This design was run with a modified .lib file in place of the original IHP SG13G2 PDK's. Gate delays, capacitances and power were changed (see the excerpt below), so these are not the results of the original IHP SG13G2. The PDK's .lef, .gds and wire RC files are unchanged.

--- src/rtl/updi_uart_rx.sv ---
// updi_uart_rx: UPDI serial receiver; deframes start/data/parity/stop, flags parity/framing errors and BREAK.
// Ports: clk/rst (sync, active-high); rx raw idle-high line; data/valid/ready character handshake;
// parity_err/frame_err per-character flags; overrun sticky drop flag; busy = FSM not idle.
module updi_uart_rx #(
  parameter int    CLK_DIV   = 16,
  parameter int    BITS      = 8,
  parameter string PARITY    = "even",
  parameter int    STOP_BITS = 2
) (
  input  logic            clk,
  input  logic            rst,
  input  logic            rx,
  output logic [BITS-1:0] data,
  output logic            valid,
  input  logic            ready,
  output logic            parity_err,
  output logic            frame_err,
  output logic            overrun,
  output logic            busy
);
  localparam int CW = $clog2(CLK_DIV);
  localparam int DW = $clog2(BITS + 1);
  localparam bit HAS_PAR = PARITY != "none";
  localparam bit ODD = PARITY == "odd";
  // Start-bit sample lands CLK_DIV/2 cycles after rx_s falls; one cycle is spent detecting the edge.
  localparam logic [CW-1:0] HALF = CW'(CLK_DIV / 2 - 2);
  localparam logic [CW-1:0] FULL = CW'(CLK_DIV - 1);
  localparam logic [DW-1:0] DLAST = DW'(BITS - 1);
  localparam logic [DW-1:0] SLAST = DW'(STOP_BITS - 1);

  typedef enum logic [2:0] {IDLE, START, DATA, PAR, STOP, DONE, WAIT_HIGH} state_t;

  state_t          state, state_n;
  logic            rx_m, rx_s, rx_p;
  logic [CW-1:0]   cnt;
  logic [DW-1:0]   dcnt;
  logic [BITS-1:0] sh;
  logic            pe, fe;
  logic            fall, tick, dlast, slast, par_exp, load;

  assign fall    = rx_p && !rx_s;
  assign tick    = cnt == '0;
  assign dlast   = dcnt == DLAST;
  assign slast   = dcnt == SLAST;
  assign par_exp = ODD ^ (^sh);
  // A completing frame may load whenever the holding register is empty or being drained this cycle.
  assign load    = state == DONE && (!valid || ready);

  always_ff @(posedge clk)
    if (rst) {rx_m, rx_s, rx_p} <= 3'b111;
    else     {rx_m, rx_s, rx_p} <= {rx, rx_m, rx_s};

  always_ff @(posedge clk)
    state <= rst ? IDLE : state_n;

  always_comb begin
    state_n = state;
    case (state)
      IDLE:      state_n = fall ? START : IDLE;
      START:     if (tick) state_n = rx_s ? IDLE : DATA;
      DATA:      if (tick && dlast) state_n = HAS_PAR ? PAR : STOP;
      PAR:       if (tick) state_n = STOP;
      STOP:      if (tick && slast) state_n = DONE;
      // A BREAK keeps the line low past the frame; wait it out so it yields a single character.
      DONE:      state_n = (fe && !rx_s) ? WAIT_HIGH : IDLE;
      WAIT_HIGH: state_n = rx_s ? IDLE : WAIT_HIGH;
      default:   state_n = IDLE;
    endcase
  end

  always_comb busy = state != IDLE;

  always_ff @(posedge clk)
    if (rst) begin
      cnt  <= '0;
      dcnt <= '0;
      sh   <= '0;
      pe   <= 1'b0;
      fe   <= 1'b0;
    end else begin
      cnt  <= state == IDLE ? HALF : tick ? FULL : cnt - 1'b1;
      dcnt <= state == IDLE ? '0 :
              ((state == DATA || state == STOP) && tick) ? (((state == DATA) ? dlast : slast) ? '0 : dcnt + 1'b1) :
              dcnt;
      sh   <= (state == DATA && tick) ? {rx_s, sh[BITS-1:1]} : sh;
      pe   <= state == IDLE ? 1'b0 : (state == PAR && tick) ? rx_s != par_exp : pe;
      fe   <= state == IDLE ? 1'b0 : (state == STOP && tick && !rx_s) ? 1'b1 : fe;
    end

  always_ff @(posedge clk)
    if (rst) begin
      data       <= '0;
      valid      <= 1'b0;
      parity_err <= 1'b0;
      frame_err  <= 1'b0;
      overrun    <= 1'b0;
    end else begin
      if (load) begin
        data       <= sh;
        parity_err <= pe;
        frame_err  <= fe;
      end
      valid   <= load || (valid && !ready);
      overrun <= overrun || (state == DONE && !load);
    end
endmodule

--- config.mk ---
export PLATFORM = ihp-sg13g2
export DESIGN_NAME = updi_uart_rx
export DESIGN_NICKNAME = d
export VERILOG_FILES = /design/src/rtl/updi_uart_rx.sv
export SDC_FILE = /design/constraint.sdc
export NUM_CORES = 1
export LEC_CHECK = 0
export BUFFER_PORTS_ARGS = -buffer_cell sg13g2_buf_2
export CAP_MARGIN = 10
export CORE_AREA = 20 20 117 120
export DETAILED_ROUTE_END_ITERATION = 10
export DIE_AREA = 0 0 137 140
export GPL_ROUTABILITY_DRIVEN = 0
export LIB_FILES = /design/modified/sg13g2_stdcell_typ_1p20V_25C.lib
export PLACE_DENSITY_LB_ADDON = 0.1
export SLEW_MARGIN = 10
export SYNTH_ARGS = -nofsm -noshare
export SYNTH_HDL_FRONTEND = slang
export SYNTH_SLANG_ARGS = --single-unit
--- constraint.sdc ---
create_clock -name clk -period 1.1 [get_ports clk]
set_input_delay 0.11 -clock clk [delete_from_list [all_inputs] [get_ports clk]]
set_output_delay 0.11 -clock clk [all_outputs]
set_load 0.05 [all_outputs]
--- ihp-sg13g2_excerpts/config.mk ---
# Excerpt of ihp-sg13g2/config.mk
# The design's config.mk overrides what is set with ?=.
export DONT_USE_CELLS += \
sg13g2_lgcp_1 \
sg13g2_sighold \
sg13g2_slgcp_1 \
sg13g2_dfrbp_2
export CORE_MARGIN ?= 17.5
export PLACE_DENSITY ?= 0.65
export MIN_ROUTING_LAYER    ?= Metal2
export MAX_ROUTING_LAYER    ?= Metal5
--- ihp-sg13g2_excerpts/tech.lef ---
# Excerpt of ihp-sg13g2/lef/sg13g2_tech.lef
LAYER Metal2
  TYPE ROUTING ;
  DIRECTION VERTICAL ;
  PITCH 0.48 ;
  WIDTH 0.20 ;
END Metal2
LAYER Metal3
  TYPE ROUTING ;
  DIRECTION HORIZONTAL ;
  PITCH 0.42 ;
  WIDTH 0.20 ;
END Metal3
LAYER Metal4
  TYPE ROUTING ;
  DIRECTION VERTICAL ;
  PITCH 0.48 ;
  WIDTH 0.20 ;
END Metal4
LAYER Metal5
  TYPE ROUTING ;
  DIRECTION HORIZONTAL ;
  PITCH 0.42 ;
  WIDTH 0.20 ;
END Metal5
# Excerpt of ihp-sg13g2/lef/sg13g2_stdcell.lef
SITE CoreSite
  CLASS CORE ;
  SIZE 0.48 BY 3.78 ;
END CoreSite
--- ihp-sg13g2_excerpts/setRC.tcl ---
# Excerpt of ihp-sg13g2/setRC.tcl
# kohm/um and pF/um, for estimates until the routed wires are extracted.
set_layer_rc -layer Metal2 -resistance 2.53519E-03 -capacitance 1.69121E-04
set_layer_rc -layer Metal3 -resistance 1.54329E-03 -capacitance 1.82832E-04
set_layer_rc -layer Metal4 -resistance 6.31424E-04 -capacitance 1.66454E-04
set_layer_rc -layer Metal5 -resistance 6.84051E-04 -capacitance 8.57431E-05
set_wire_rc -signal -resistance 2.07259E-03 -capacitance 1.73072E-04
set_wire_rc -clock -resistance 2.48603E-03 -capacitance 1.44812E-04
--- ihp-sg13g2_excerpts/modified/cells.lib ---
/* Modified .lib (not the original IHP SG13G2 values) */
/* Excerpt of the modified library that the flow read. It holds, for a selection of cell families,
   the type with the most instances after synthesis of run 1. Some cells of the worst setup path
   after synthesis of run 1 are included. Some of that path's arcs have their delay table, with only
   the index points near the path's slews and loads. Further tables are examples, with their first
   few index points only. Everything else is left out. */
/* /design/modified/sg13g2_stdcell_typ_1p20V_25C.lib (modified) */
library (sg13g2_stdcell_typ_1p20V_25C) {
  delay_model : table_lookup;
  capacitive_load_unit (1,pf);
  leakage_power_unit : "1pW";
  time_unit : "1ns";
  voltage_unit : "1V";
  nom_voltage : 1.2;
  power_lut_template (POWER_7x7ds1) {
    variable_1 : input_transition_time;
    variable_2 : total_output_net_capacitance;
  }
  lu_table_template (TIMING_DELAY_7x7ds1) {
    variable_1 : input_net_transition;
    variable_2 : total_output_net_capacitance;
  }
  power_lut_template (passive_POWER_7x1ds1) {
    variable_1 : input_transition_time;
  }
  cell (sg13g2_a21oi_1) {
    area : 9.072;
    cell_leakage_power : 151.11;
    pin (Y) {
      direction : "output";
      function : "!((A1*A2)+B1)";
      timing () {
        related_pin : "A2";
        timing_sense : negative_unate;
        timing_type : combinational;
        cell_rise (TIMING_DELAY_7x7ds1) {
          index_1 ("0.0186, 0.0966, 0.174");
          index_2 ("0.001, 0.0234");
          values ( \
            "0.048352, 0.164077", \
            "0.0731496, 0.193281", \
            "0.0881197, 0.217779" \
          );
        }
      }
      internal_power () {
        related_pin : "B1";
        rise_power (POWER_7x7ds1) {
          index_1 ("0.0186, 0.0966");
          index_2 ("0.001, 0.0234");
          values ( \
            "0.00213864, 0.00256534", \
            "0.00208195, 0.00232801" \
          );
        }
      }
    }
    pin (A1) {
      direction : "input";
      capacitance : 0.00304406;
      rise_capacitance : 0.00301578;
      fall_capacitance : 0.00307234;
    }
    pin (A2) {
      direction : "input";
      capacitance : 0.00307998;
      rise_capacitance : 0.00312678;
      fall_capacitance : 0.00303319;
    }
    pin (B1) {
      direction : "input";
      capacitance : 0.00290707;
      rise_capacitance : 0.00297829;
      fall_capacitance : 0.00283587;
    }
  }
  cell (sg13g2_and2_1) {
    area : 9.072;
    cell_leakage_power : 239.441;
    pin (X) {
      direction : "output";
      function : "(A*B)";
      timing () {
        related_pin : "A";
        timing_sense : positive_unate;
        timing_type : combinational;
        cell_rise (TIMING_DELAY_7x7ds1) {
          index_1 ("0.0186, 0.0966");
          index_2 ("0.001, 0.0234, 0.039");
          values ( \
            "0.0411044, 0.0837508, 0.110847", \
            "0.0610621, 0.104312, 0.131361" \
          );
        }
      }
    }
    pin (A) {
      direction : "input";
      capacitance : 0.00343246;
      rise_capacitance : 0.0034349;
      fall_capacitance : 0.00343;
    }
    pin (B) {
      direction : "input";
      capacitance : 0.00342376;
      rise_capacitance : 0.00349583;
      fall_capacitance : 0.0033517;
    }
  }
  cell (sg13g2_buf_1) {
    area : 7.2576;
    cell_leakage_power : 162.166;
    pin (X) {
      direction : "output";
      function : "A";
      timing () {
        related_pin : "A";
        timing_sense : positive_unate;
        timing_type : combinational;
        cell_rise (TIMING_DELAY_7x7ds1) {
          index_1 ("0.0966, 0.174");
          index_2 ("0.039, 0.0648, 0.108");
          values ( \
            "0.202519, 0.277925, 0.404275", \
            "0.22506, 0.300593, 0.426775" \
          );
        }
      }
    }
    pin (A) {
      direction : "input";
      capacitance : 0.00237656;
      rise_capacitance : 0.00240737;
      fall_capacitance : 0.00234575;
    }
  }
  cell (sg13g2_dfrbpq_1) {
    area : 48.9888;
    cell_leakage_power : 924.034;
    pin (Q) {
      direction : "output";
      function : "IQ";
      timing () {
        related_pin : "CLK";
        timing_sense : non_unate;
        timing_type : rising_edge;
        cell_rise (TIMING_DELAY_7x7ds1) {
          index_1 ("0.0186, 0.0966");
          index_2 ("0.039, 0.0648");
          values ( \
            "0.201303, 0.255924", \
            "0.230382, 0.284731" \
          );
        }
      }
    }
    pin (CLK) {
      direction : "input";
      capacitance : 0.00276968;
      rise_capacitance : 0.00296935;
      fall_capacitance : 0.00253673;
      internal_power () {
        rise_power (passive_POWER_7x1ds1) {
          index_1 ("0.0186, 0.0966");
          values ( \
            "0.00972118, 0.00938124" \
          );
        }
      }
    }
    pin (D) {
      direction : "input";
      capacitance : 0.00141962;
      rise_capacitance : 0.00140953;
      fall_capacitance : 0.00142972;
    }
    pin (RESET_B) {
      direction : "input";
      capacitance : 0.00508666;
      rise_capacitance : 0.00509659;
      fall_capacitance : 0.00507838;
    }
    ff (IQ,IQN) {
      clear : "RESET_B'";
      clocked_on : "CLK";
      next_state : "D";
    }
  }
  cell (sg13g2_inv_1) {
    area : 5.4432;
    cell_leakage_power : 62.3732;
    pin (Y) {
      direction : "output";
      function : "!(A)";
      timing () {
        related_pin : "A";
        timing_sense : negative_unate;
        timing_type : combinational;
        cell_rise (TIMING_DELAY_7x7ds1) {
          index_1 ("0.0186, 0.0966");
          index_2 ("0.001, 0.0234");
          values ( \
            "0.0150122, 0.0619747", \
            "0.0290784, 0.0929867" \
          );
        }
      }
    }
    pin (A) {
      direction : "input";
      capacitance : 0.0042725;
      rise_capacitance : 0.00434961;
      fall_capacitance : 0.00419541;
    }
  }
  cell (sg13g2_mux2_1) {
    area : 18.144;
    cell_leakage_power : 268.51;
    pin (X) {
      direction : "output";
      function : "(!S*A0)+(S*A1)";
      timing () {
        related_pin : "A0";
        timing_sense : positive_unate;
        timing_type : combinational;
        cell_rise (TIMING_DELAY_7x7ds1) {
          index_1 ("0.0186, 0.0966, 0.174");
          index_2 ("0.001, 0.0234");
          values ( \
            "0.0552114, 0.104564", \
            "0.0800298, 0.129615", \
            "0.0969185, 0.147128" \
          );
        }
      }
    }
    pin (A0) {
      direction : "input";
      capacitance : 0.00283616;
      rise_capacitance : 0.00287947;
      fall_capacitance : 0.00279284;
    }
    pin (A1) {
      direction : "input";
      capacitance : 0.0029423;
      rise_capacitance : 0.00298544;
      fall_capacitance : 0.00289917;
    }
    pin (S) {
      direction : "input";
      capacitance : 0.00515132;
      rise_capacitance : 0.00519852;
      fall_capacitance : 0.00510411;
    }
  }
  cell (sg13g2_nand2_1) {
    area : 7.2576;
    cell_leakage_power : 77.1833;
    pin (Y) {
      direction : "output";
      function : "!(A*B)";
      timing () {
        related_pin : "A";
        timing_sense : negative_unate;
        timing_type : combinational;
        cell_rise (TIMING_DELAY_7x7ds1) {
          index_1 ("0.0186, 0.0966, 0.174");
          index_2 ("0.001, 0.0234, 0.039");
          values ( \
            "0.0188559, 0.072094, 0.10798", \
            "0.0362756, 0.107496, 0.144662", \
            "0.0449688, 0.135546, 0.17715" \
          );
        }
      }
      internal_power () {
        related_pin : "B";
        rise_power (POWER_7x7ds1) {
          index_1 ("0.0186, 0.0966, 0.174");
          index_2 ("0.001, 0.0234, 0.039");
          values ( \
            "0.00245523, 0.00264093, 0.00260987", \
            "0.00226322, 0.00246959, 0.00247613", \
            "0.00240965, 0.00239197, 0.00243868" \
          );
        }
      }
    }
    pin (A) {
      direction : "input";
      capacitance : 0.0031168;
      rise_capacitance : 0.00316185;
      fall_capacitance : 0.00307176;
    }
    pin (B) {
      direction : "input";
      capacitance : 0.00321637;
      rise_capacitance : 0.00334371;
      fall_capacitance : 0.00308902;
    }
  }
  cell (sg13g2_nor2_1) {
    area : 7.2576;
    cell_leakage_power : 133.507;
    pin (Y) {
      direction : "output";
      function : "!(A+B)";
    }
    pin (A) {
      direction : "input";
      capacitance : 0.00325353;
      rise_capacitance : 0.00322303;
      fall_capacitance : 0.00328402;
    }
    pin (B) {
      direction : "input";
      capacitance : 0.00312339;
      rise_capacitance : 0.00320226;
      fall_capacitance : 0.00304451;
    }
  }
  cell (sg13g2_nor2b_1) {
    area : 9.072;
    pin (Y) {
      direction : "output";
      function : "!(A+!B_N)";
      timing () {
        related_pin : "B_N";
        timing_sense : positive_unate;
        timing_type : combinational;
        cell_rise (TIMING_DELAY_7x7ds1) {
          index_1 ("0.0966, 0.174");
          index_2 ("0.001, 0.0234");
          values ( \
            "0.104375, 0.234615", \
            "0.125719, 0.256139" \
          );
        }
      }
    }
    pin (A) {
      direction : "input";
      capacitance : 0.00312812;
      rise_capacitance : 0.0032072;
      fall_capacitance : 0.00304905;
    }
    pin (B_N) {
      direction : "input";
      capacitance : 0.00242455;
      rise_capacitance : 0.00245686;
      fall_capacitance : 0.00239224;
    }
  }
  cell (sg13g2_o21ai_1) {
    area : 9.072;
    cell_leakage_power : 178.562;
    pin (Y) {
      direction : "output";
      function : "!((A1+A2)*B1)";
      timing () {
        related_pin : "A2";
        timing_sense : negative_unate;
        timing_type : combinational;
        cell_fall (TIMING_DELAY_7x7ds1) {
          index_1 ("0.0966, 0.174, 0.3294");
          index_2 ("0.001, 0.0234");
          values ( \
            "0.0450472, 0.121494", \
            "0.0541953, 0.142309", \
            "0.0650173, 0.17583" \
          );
        }
      }
    }
    pin (A1) {
      direction : "input";
      capacitance : 0.00472017;
      rise_capacitance : 0.00484985;
      fall_capacitance : 0.00459049;
    }
    pin (A2) {
      direction : "input";
      capacitance : 0.00467684;
      rise_capacitance : 0.00493856;
      fall_capacitance : 0.00441512;
    }
    pin (B1) {
      direction : "input";
      capacitance : 0.00449348;
      rise_capacitance : 0.00461947;
      fall_capacitance : 0.0043675;
    }
  }
  cell (sg13g2_or2_1) {
    area : 9.072;
    cell_leakage_power : 218.3;
    pin (X) {
      direction : "output";
      function : "(A+B)";
      timing () {
        related_pin : "A";
        timing_sense : positive_unate;
        timing_type : combinational;
        cell_rise (TIMING_DELAY_7x7ds1) {
          index_1 ("0.0186, 0.0966");
          index_2 ("0.001, 0.0234");
          values ( \
            "0.043966, 0.095426", \
            "0.0729537, 0.124822" \
          );
        }
      }
    }
    pin (A) {
      direction : "input";
      capacitance : 0.00283906;
      rise_capacitance : 0.00282819;
      fall_capacitance : 0.00284992;
    }
    pin (B) {
      direction : "input";
      capacitance : 0.00264169;
      rise_capacitance : 0.0027013;
      fall_capacitance : 0.00258206;
    }
  }
  cell (sg13g2_tiehi) {
    area : 7.2576;
    cell_leakage_power : 105.1;
    pin (L_HI) {
      direction : "output";
      function : "1";
    }
  }
  cell (sg13g2_xnor2_1) {
    area : 14.5152;
    cell_leakage_power : 325.261;
    pin (Y) {
      direction : "output";
      function : "!(A^B)";
      timing () {
        related_pin : "A";
        timing_sense : non_unate;
        timing_type : combinational;
        cell_rise (TIMING_DELAY_7x7ds1) {
          index_1 ("0.0186, 0.0966, 0.174");
          index_2 ("0.001, 0.0234");
          values ( \
            "0.0500444, 0.171502", \
            "0.0753828, 0.201096", \
            "0.0911234, 0.226658" \
          );
        }
      }
    }
    pin (A) {
      direction : "input";
      capacitance : 0.00668993;
      rise_capacitance : 0.00672943;
      fall_capacitance : 0.00665043;
    }
    pin (B) {
      direction : "input";
      capacitance : 0.00605509;
      rise_capacitance : 0.00608044;
      fall_capacitance : 0.00602974;
    }
  }
}
Results with the modified .lib:
# ---- The excerpt's cells in the synthesized netlist of run 1
# cell_type count area_um2
set synth_cells_by_type {}
lappend synth_cells_by_type {dfrbpq_1 36 1763.6}
lappend synth_cells_by_type {a21oi_1 31 281.2}
lappend synth_cells_by_type {nand2_1 30 217.7}
lappend synth_cells_by_type {o21ai_1 17 154.2}
lappend synth_cells_by_type {nor2_1 11 79.8}
lappend synth_cells_by_type {xnor2_1 8 116.1}
lappend synth_cells_by_type {nor2b_1 6 54.4}
lappend synth_cells_by_type {buf_1 5 36.3}
lappend synth_cells_by_type {inv_1 5 27.2}
lappend synth_cells_by_type {or2_1 4 36.3}
lappend synth_cells_by_type {and2_1 3 27.2}
lappend synth_cells_by_type {mux2_1 1 18.1}
lappend synth_cells_by_type {tiehi 1 7.3}
lappend synth_cells_by_type {{types not in the excerpt (15)} 36 400.9}
lappend synth_cells_by_type {total 194 3220.5}

# ---- Cell delays on the worst setup path before layout of run 1
# OpenSTA, ideal clock, no wires.
dict set report synth_launch {
  path_type {reg2reg}
  launch_clock_arrival_ns 0.0000
}
# cell_type pins edge_in_out input_transition_ns fanout output_load_pF arc_delay_ns
set synth_arcs {}
lappend synth_arcs {dfrbpq_1 CLK->Q rise->rise 0.0000 2 0.0525 0.2229}
lappend synth_arcs {nor2b_1 B_N->Y rise->rise 0.1668 4 0.0166 0.2147}
lappend synth_arcs {buf_1 A->X rise->rise 0.1523 10 0.0476 0.2440}
lappend synth_arcs {o21ai_1 A2->Y rise->fall 0.2120 1 0.0030 0.0653}
lappend synth_arcs {a21oi_1 A2->Y fall->rise 0.0411 1 0.0014 0.0576}
dict set report synth_capture {
  arrival_ns 0.8046
  required_time_ns 1.0055
  path_slack_ns 0.2008
}

Results with the modified .lib:
==> results of run 1 <==
==> routing by layer <==
layer / vias to the layer above / wire (microns)
Metal1: 788 / -
Metal2: 623 / 2760
Metal3: 10 / 2610
Metal4: 0 / 43
Metal5: - / 0
==> final timing paths <==
| kind | from | to | slack, ns |
|---|---|---|---|
| worst max-delay path | cnt[1]$_SDFF_PP0_ | pe$_SDFFE_PP0P_ | 0.07 |
| worst min-delay path | rx_m$_SDFF_PP1_ | rx_s$_SDFF_PP1_ | 0.22 |
| worst max register to register | cnt[1]$_SDFF_PP0_ | pe$_SDFFE_PP0P_ | 0.07 |
| worst min register to register | rx_m$_SDFF_PP1_ | rx_s$_SDFF_PP1_ | 0.22 |
==> repair_timing <==
action                                  4_1_cts  5_1_grt
hold buffers                                  2        0
gates resized for setup                       0        1
setup buffers                                 0        0
endpoints found under the hold margin         3        0
endpoints found under the setup margin        0        2
==> worst max-delay path: stages (launching register included) <==
cell,delay (ns)
dfrbpq_1,0.17
nor4_2,0.26
buf_1,0.21
and3_1,0.11
nand3b_1,0.07
mux2_1,0.09
o21ai_1,0.02
==> cell usage in the layout (no fill, tap or decap), drive strengths merged, types with 4 or more instances in the layout <==
master / count
nand3: 4
tiehi: 36
dfrbpq: 36
nand3b: 4
o21ai: 17
nand2b: 7
nand2: 31
inv: 5
nor2: 12
nor2b: 6
xor2: 4
buf: 44
or2: 4
a21oi: 31
xnor2: 8
==> registers in the layout, summed over array words and instances, names as in the netlist, 3 cells and up <==
signal  count
data        8
dcnt        4
state       3
sh          8
cnt         4
==> report_power, final <==
part | switching, mW | internal, mW
Combinational | 0.395 | 0.242
Clock | 0.307 | 0.441
Sequential | 0.0870 | 1.65
==> logic make-up (layout without fill, tap and decap cells) <==
kind of cell    after synthesis  in the layout
simple gates                 79             79
compound gates               51             51
flops                        36             36
buf+inv                      14             51
xor+xnor                     12             12
other cells                   1             36
mux                           1              1
==> final cells by class <==
type | count | area [sq um]
clock buffer | 13 | 167
fill | 593 | 5240
inverter | 5 | 27.2
multi-input combinational | 143 | 1350
sequential | 36 | 1760
tie | 36 | 261
timing repair buffer | 33 | 312
==> summary.txt, run 1 <==
Well Taps: 0
Synth Instances: 194
Area share of the largest cell type after synthesis: 0.548
Slew @ Worst Pin: 0.259 ns
F_max: 972 MHz
Post-synthesis xor/xnor area fraction: 0.0541
Synth Area per Inst: 16.6 sq um
Compound-Gate Fraction of Synth Area: 0.146
DR vias/cell: 5.34
WP data required: 1.25 ns
Fin crit share: 0.935
Fin area: 3880 sq um
Worst r2r path cells: 6
Clock skew: 0.00343 ns
Residual DRC: 0
Simple-gate share of the synthesized area: 0.212
First-pass GRT wire length: 8940 microns
Pin count of the biggest net entering global routing: 9
Netlist Area Pre-Place: 3220 sq um
Max-slew headroom: 0.897
Most frequent cell after synthesis: dfrbpq_1
Worst skew pair latency: 0.24 ns
Gr busiest metal: Metal2
Final hold violations: 0
Die Area: 19200 sq um
Hold Path Class: reg -> reg
Die W: 137 microns
Crit Path Max Fanout: 5
Top post-synthesis cells by area: dfrbpq_1, a21oi_1, nand2_1
Placed Instances: 251
Core ar.: 9120 sq um
Pins Over Slew Limit: 0
Yosys reg bits: 36
CP Class: reg -> reg
# IOs: 17
Cell area power density: 805 nW/um^2
TritonCTS buffer count: 9
WL final: 5410 microns
Run status: finished, final reports clean
P_leak: 598 nW
Vias: 1421
Grt total ovfl: 0
Max-fanout violation count: 0
Area after DPL: 3680 sq um
DRT Pass-1 Iters: 4
Routed Antenna Nets: 0
TritonCTS Sinks: 36
Post-synthesis mux area share: 0.00563
Max Cap Viol: 0
Initial DRC Count: 65
CTS clock-pin slew for the worst setup and hold paths: 0.04 ns
Maximum clock path buffer count: 2
Initial Util: 0.353
Setup WS pre-CTS: 0.0827 ns
Area delta synth->final: 20.5%
Sequential fraction of the synthesis area: 0.548
NumNets Final: 268
Setup TNS: 0 ns
Synth cell count leaders: dfrbpq_1, a21oi_1, nand2_1
Num rows: 25
WHS Path Cells: 1
Total track usage: 0.0421
Vias in the first global route: 1552
Final worst setup slack: 0.0716 ns
Area leader, netlist: dfrbpq_1
Top_reg_cell synth: dfrbpq_1
Port buffer count: 16
WL/cell: 20.3 microns
Metal4 Resource Use GR: 0
CTS Root Cell: buf_4
Distinct cells, synth: 28
Metal2 GRT Util: 0.0968
WHS: 0.221 ns
Worst IR drop on VDD: 5.00 mV
Core Util, Final: 0.425
Final setup viols: 0
Power, Total: 3.12 mW
Crit end category: flip-flop
Metal3 Use GR: 0.0743
Final non-filler cell total: 266
Die height: 140 microns
Layout cell share with drive strength beyond 1: 0.135
DP Wirelength: 4070 microns
CTS tree: done
CP startpoint kind: flip-flop
Worst EP arrival: 1.18 ns
Diodes inserted: 0
Initial antenna violation count: 0
Minimum clock period: 1.03 ns
YS warnings: 1
Number of H-tree levels: 3
Largest family of logic cells by synthesized area: simple AND/OR/NAND/NOR gates
RSZ-0062 raised after global routing: no
No activity file was read; power rests on OpenSTA's default activity.
==> run 2, diff against run 1 <==
--- a/config.mk
+++ b/config.mk
@@ -5,6 +5,7 @@
 export SDC_FILE = /design/constraint.sdc
 export NUM_CORES = 1
 export LEC_CHECK = 0
+export ABC_AREA = 1
 export BUFFER_PORTS_ARGS = -buffer_cell sg13g2_buf_2
 export CAP_MARGIN = 10
 export CORE_AREA = 20 20 117 120
Results with the modified .lib:
==> run 2 against run 1 <==
Non-clock buffer count decreased by 11. Critical path depth increased by 1. Sequential power rose by 3%. Global-route usage decreased by 0.39 points. Clock skew rose by 0.00053 ns. Utilization is 0.90 points lower. Flip-flop and latch count unchanged. Critical path type unchanged. Critical endpoint is now sh[2]$_SDFFE_PP0P_. Largest cell class unchanged.
==> summary.txt, run 2 <==
Most frequent cell after synthesis: dfrbpq_1
WP data required: 1.25 ns
CTS clock-pin slew for the worst setup and hold paths: 0.04 ns
Num rows: 25
Metal3 WL: 2350 microns
Initial DRC Count: 59
Distinct cells, synth: 22
Reg-to-Reg Start: cnt[0]$_SDFF_PP0_
Crit end category: flip-flop
Diodes inserted: 0
First-pass GRT wire length: 7980 microns
Slew @ Worst Pin: 0.209 ns
Final non-filler cell total: 267
FILL cells: 582
Critical-path top delay cell: dfrbpq_1
CP Class: reg -> reg
Residual DRC: 0
Area leader, netlist: dfrbpq_1
NumNets Final: 269
Hold-critical path endpoint: valid$_SDFF_PP0_
Setup bufs post-CTS: 0
Synth cell count leaders: dfrbpq_1, a21oi_1, o21ai_1
Core ar.: 9120 sq um
Yosys reg bits: 36
Vias in the first global route: 1417
Initial antenna violation count: 0
Worst EP arrival: 1.09 ns
Crit Path Max Fanout: 7
DP Wirelength: 3780 microns
Die height: 140 microns
Minimum clock period: 0.934 ns
Worst skew pair latency: 0.24 ns
Number of H-tree levels: 3
CTS Root Cell: buf_4
Sequential fraction of the synthesis area: 0.547
# IOs: 17
Worst stage delay on the critical path: 0.17 ns
Max Cap Viol: 0
Reg2Reg Capture Point: sh[2]$_SDFFE_PP0P_
Hold Path Class: in -> reg
Initial Util: 0.353
Layout cell share with drive strength beyond 1: 0.187
Synth Instances: 200
Netlist Area Pre-Place: 3220 sq um
Worst IR drop on VDD: 5.35 mV
Placed Instances: 253
CTS tree: done
WHS Path Cells: 2
Well Taps: 0
Fin area: 3800 sq um
Clock skew: 0.00396 ns
Flop-to-flop setup slack: 0.17 ns
Setup WS pre-CTS: 0.155 ns
Area after DPL: 3610 sq um
Final setup viols: 0
YS warnings: 1
Area delta synth->final: 17.8%
Worst r2r path cells: 7
Fin crit share: 0.849
Maximum clock path buffer count: 2
Routed Antenna Nets: 0
Setup TNS: 0 ns
P_leak: 612 nW
Regs by FF count: data x8, sh x8
WL/cell: 18.6 microns
Hold Crit Start: rst
Final hold violations: 0
CP startpoint kind: flip-flop
Area share of the largest cell type after synthesis: 0.547
Pins Over Slew Limit: 0
Total track usage: 0.0382
DR vias/cell: 5.02
Final worst setup slack: 0.166 ns
TritonCTS buffer count: 9
Top post-synthesis cells by area: dfrbpq_1, a21oi_1, o21ai_1
Synth Area per Inst: 16.1 sq um
Max-fanout violation count: 0
Max-slew headroom: 0.917
Vias: 1340
Cell area power density: 849 nW/um^2
F_max: 1070 MHz
Die W: 137 microns
Port buffer count: 16
Most frequent cells in the layout: dfrbpq_1, tiehi, a21oi_1, o21ai_1, inv_1
Run status: finished, final reports clean
Top_reg_cell synth: dfrbpq_1
Grt total ovfl: 0
Pin count of the biggest net entering global routing: 9
Metal2 Wirelength: 2570 microns
DRT Pass-1 Iters: 4
RSZ-0062 raised after global routing: no
WL final: 4970 microns
Crit-path cells: nor3_2 > nand2b_2 > inv_2 > nand2_2 > buf_1 > o21ai_1 > a21oi_1
Post-cts resize count: 0
Die Area: 19200 sq um
TritonCTS Sinks: 36
Metal4 wire len: 53 microns
[run 2: what timing repair did]
| item | in CTS | in global routing |
|---|---|---|
| hold buffers | 1 | 0 |
| hold endpoints to repair | 1 | 0 |
| setup endpoints to repair | 0 | 0 |
[run 2: per-stage QoR]
step / utilization / power [mW] / hold WS (ns)
after detailed placement: 0.396 / 2.49 / 0.201
after floorplan: - / 2.34 / 0.152
after global placement: 0.396 / 2.49 / 0.196
final: 0.417 / 3.23 / 0.0383
after global routing: 0.417 / 3.40 / 0.0254
after CTS: 0.417 / 3.27 / 0.0355
[run 2: kinds of logic after synthesis]
logic type             Yosys count  share of synthesized area
AND/OR/NAND/NOR                 66                      0.180
flip-flops                      36                      0.547
AO/OA/AOI/OAI                   57                      0.167
other                            1                    0.00225
XOR/XNOR                         8                     0.0360
buffers and inverters           32                     0.0676
[run 2: cell type report]
| type | count | area (sq um) | share of cell area |
|---|---|---|---|
| Clock buffer | 13 | 167 | 0.0440 |
| Inverter | 29 | 174 | 0.0459 |
| Multi-Input combinational cell | 131 | 1230 | 0.325 |
| Sequential cell | 36 | 1760 | 0.464 |
| Tie cell | 36 | 261 | 0.0688 |
| Timing Repair Buffer | 22 | 198 | 0.0521 |
[run 2: power breakdown]
| group | switching, mW | internal (mW) |
|---|---|---|
| combinational | 0.433 | 0.246 |
| sequential | 0.0935 | 1.70 |
| clock | 0.313 | 0.442 |
[run 2: how the worst max path moves through the flow]
stage               slack (ns)  depth (start not counted)                 end                   from
finish                    0.17                          7  sh[2]$_SDFFE_PP0P_      cnt[0]$_SDFF_PP0_
floorplan                 0.16                          7     pe$_SDFFE_PP0P_  state[2]$_SDFFE_PP0P_
CTS                       0.13                          3                busy  state[2]$_SDFFE_PP0P_
global route              0.06                          3                busy  state[2]$_SDFFE_PP0P_
detailed placement        0.15                          7  sh[2]$_SDFFE_PP0P_      cnt[0]$_SDFF_PP0_
global placement          0.17                          7  sh[2]$_SDFFE_PP0P_      cnt[0]$_SDFF_PP0_
[run 2: critical path, delay by kind of cell (launching register included)]
kind	cells	cell delay, ns
DFF	1	0.17
and+or+nand+nor	3	0.32
buffers and inverters	2	0.21
AOI/OAI and AO/OA	2	0.14
[run 2: routing by layer]
metal	global-route usage	vias to the layer above	part of all wire
Metal4	0	0	0.011
Metal1	-	772	-
Metal2	0.0924	556	0.52
Metal5	0	-	0
Metal3	0.0640	12	0.47
==> run 3, diff against run 2 <==
==> constraint.sdc (replaced) <==
create_clock -name clk -period 0.9 [get_ports clk]
set_input_delay 0.09 -clock clk [delete_from_list [all_inputs] [get_ports clk]]
set_output_delay 0.09 -clock clk [all_outputs]
set_load 0.05 [all_outputs]
Results with the modified .lib:
==> run 3 against run 2 <==
Clock-buffer cell count unchanged. Via count increased by 2.5%. Total power increased by 25%. Clock power increased by 22%. Non-clock buffer count increased by 8. Flip-flop and latch count unchanged. Critical endpoint is now state[2]$_SDFFE_PP0P_. Largest cell class unchanged.
==> summary.txt, run 3 (synthesized netlist as in run 2, its figures left out) <==
Run status: finished, final reports clean
Grt total ovfl: 0
Setup WS pre-CTS: 0.0449 ns
WHS Path Cells: 2
Total track usage: 0.0391
Num rows: 25
DRT Pass-1 Iters: 4
TritonCTS buffer count: 9
Most frequent cells in the layout: tiehi, dfrbpq_1, a21oi_1, o21ai_1
Max Cap Viol: 0
Initial antenna violation count: 0
Worst IR drop on VDD: 5.93 mV
Final setup viols: 0
Worst r2r path cells: 6
Vias: 1374
P_leak: 592 nW
Diodes inserted: 0
Worst skew pair latency: 0.24 ns
Metal2 Wirelength: 2580 microns
Vias in the first global route: 1475
Initial DRC Count: 25
Pins Over Slew Limit: 0
Area of the multi-input gates: 1240 sq um
First-pass GRT wire length: 8240 microns
Pin count of the biggest net entering global routing: 9
Die Area: 19200 sq um
Worst EP arrival: 0.99 ns
Area delta synth->final: 20.6%
WP data required: 1.06 ns
Commonest non-fill, non-tap cell in the layout: tiehi
Slew @ Worst Pin: 0.163 ns
RSZ-0062 raised after global routing: yes
Initial Util: 0.353
Port buffer count: 16
Regs by FF count: data x8, sh x8
Max-fanout violation count: 0
F_max: 1190 MHz
Die W: 137 microns
Power, Total: 4.03 mW
Hold Path Class: in -> reg
Core Util, Final: 0.426
DR vias/cell: 5.00
FILL cells: 600
Max-slew headroom: 0.935
Maximum clock path buffer count: 2
Metal4 wire len: 33 microns
Clock skew: 0.00457 ns
Placed Instances: 256
CTS clock-pin slew for the worst setup and hold paths: 0.05 ns
# IOs: 17
Routed Antenna Nets: 0
Cell area power density: 1040 nW/um^2
Metal3 WL: 2330 microns
CP startpoint kind: flip-flop
WL/cell: 18.0 microns
Final non-filler cell total: 275
Residual DRC: 0
CP Class: reg -> reg
Flip-flop and latch area: 1770 sq um
Number of H-tree levels: 3
TritonCTS Sinks: 36
Die height: 140 microns
CTS tree: done
Final worst setup slack: 0.0615 ns
Crit end category: flip-flop
Layout cell share with drive strength beyond 1: 0.218
CTS Root Cell: buf_4
Crit Path Max Fanout: 4
Final hold violations: 0
WL final: 4940 microns
Well Taps: 0
Core ar.: 9120 sq um
DP Wirelength: 3740 microns
NumNets Final: 277
WHS: 0.0204 ns
Fin crit share: 0.932
Minimum clock period: 0.838 ns
run 3: where the power goes:
part / total [mW] / switching (mW) / internal, mW
combinational: 0.923 / 0.559 / 0.364
sequential: 2.19 / 0.108 / 2.08
clock: 0.919 / 0.379 / 0.540
total: 4.03 / 1.05 / 2.98
run 3: final cells by class:
cell class,instances,share of cell area
Sequential cell,36,0.455
Multi-Input combinational cell,131,0.318
Timing Repair Buffer,30,0.0705
Inverter,29,0.0458
Clock buffer,13,0.0430
Tie cell,36,0.0672
run 3: worst max-delay path: stages (launching register included):
cell and delay [ns]:
dfrbpq_1 0.18, nand3_1 0.10, o21ai_1 0.10, nand3_1 0.18, buf_1 0.12, nand2_1 0.03, a21oi_1 0.05
run 3: stage by stage:
| step | area [sq um] | setup TNS, ns |
|---|---|---|
| 2_1_floorplan | 3490 | 0 |
| 3_5_place_dp | 3650 | 0 |
| 6_report | 3890 | 0 |
| 4_1_cts | 3840 | 0 |
| 3_3_place_gp | 3650 | 0 |
| 5_1_grt | 3890 | -0.0307 |
run 3: worst paths after layout:
check | slack [ns] | endpoint | start
setup / recovery | 0.06 | state[2]$_SDFFE_PP0P_ | dcnt[1]$_SDFFE_PP0P_
hold / removal | 0.02 | state[2]$_SDFFE_PP0P_ | rst
setup reg to reg | 0.06 | state[2]$_SDFFE_PP0P_ | dcnt[1]$_SDFFE_PP0P_
hold reg to reg | 0.21 | rx_s$_SDFF_PP1_ | rx_m$_SDFF_PP1_
run 3: repair_timing:
action | CTS | global route
hold endpoints to repair | 1 | 0
setup endpoints to repair | 0 | 8
gates resized for setup | 0 | 2
setup buffers | 0 | 5
hold buffers | 1 | 0
run 3: layer usage:
layer / track usage / up-vias / share of wire
Metal1: - / 799 / -
Metal2: 0.0973 / 568 / 0.52
Metal3: 0.0637 / 7 / 0.47
Metal4: 0 / 0 / 0.0067
Metal5: 0 / - / 0
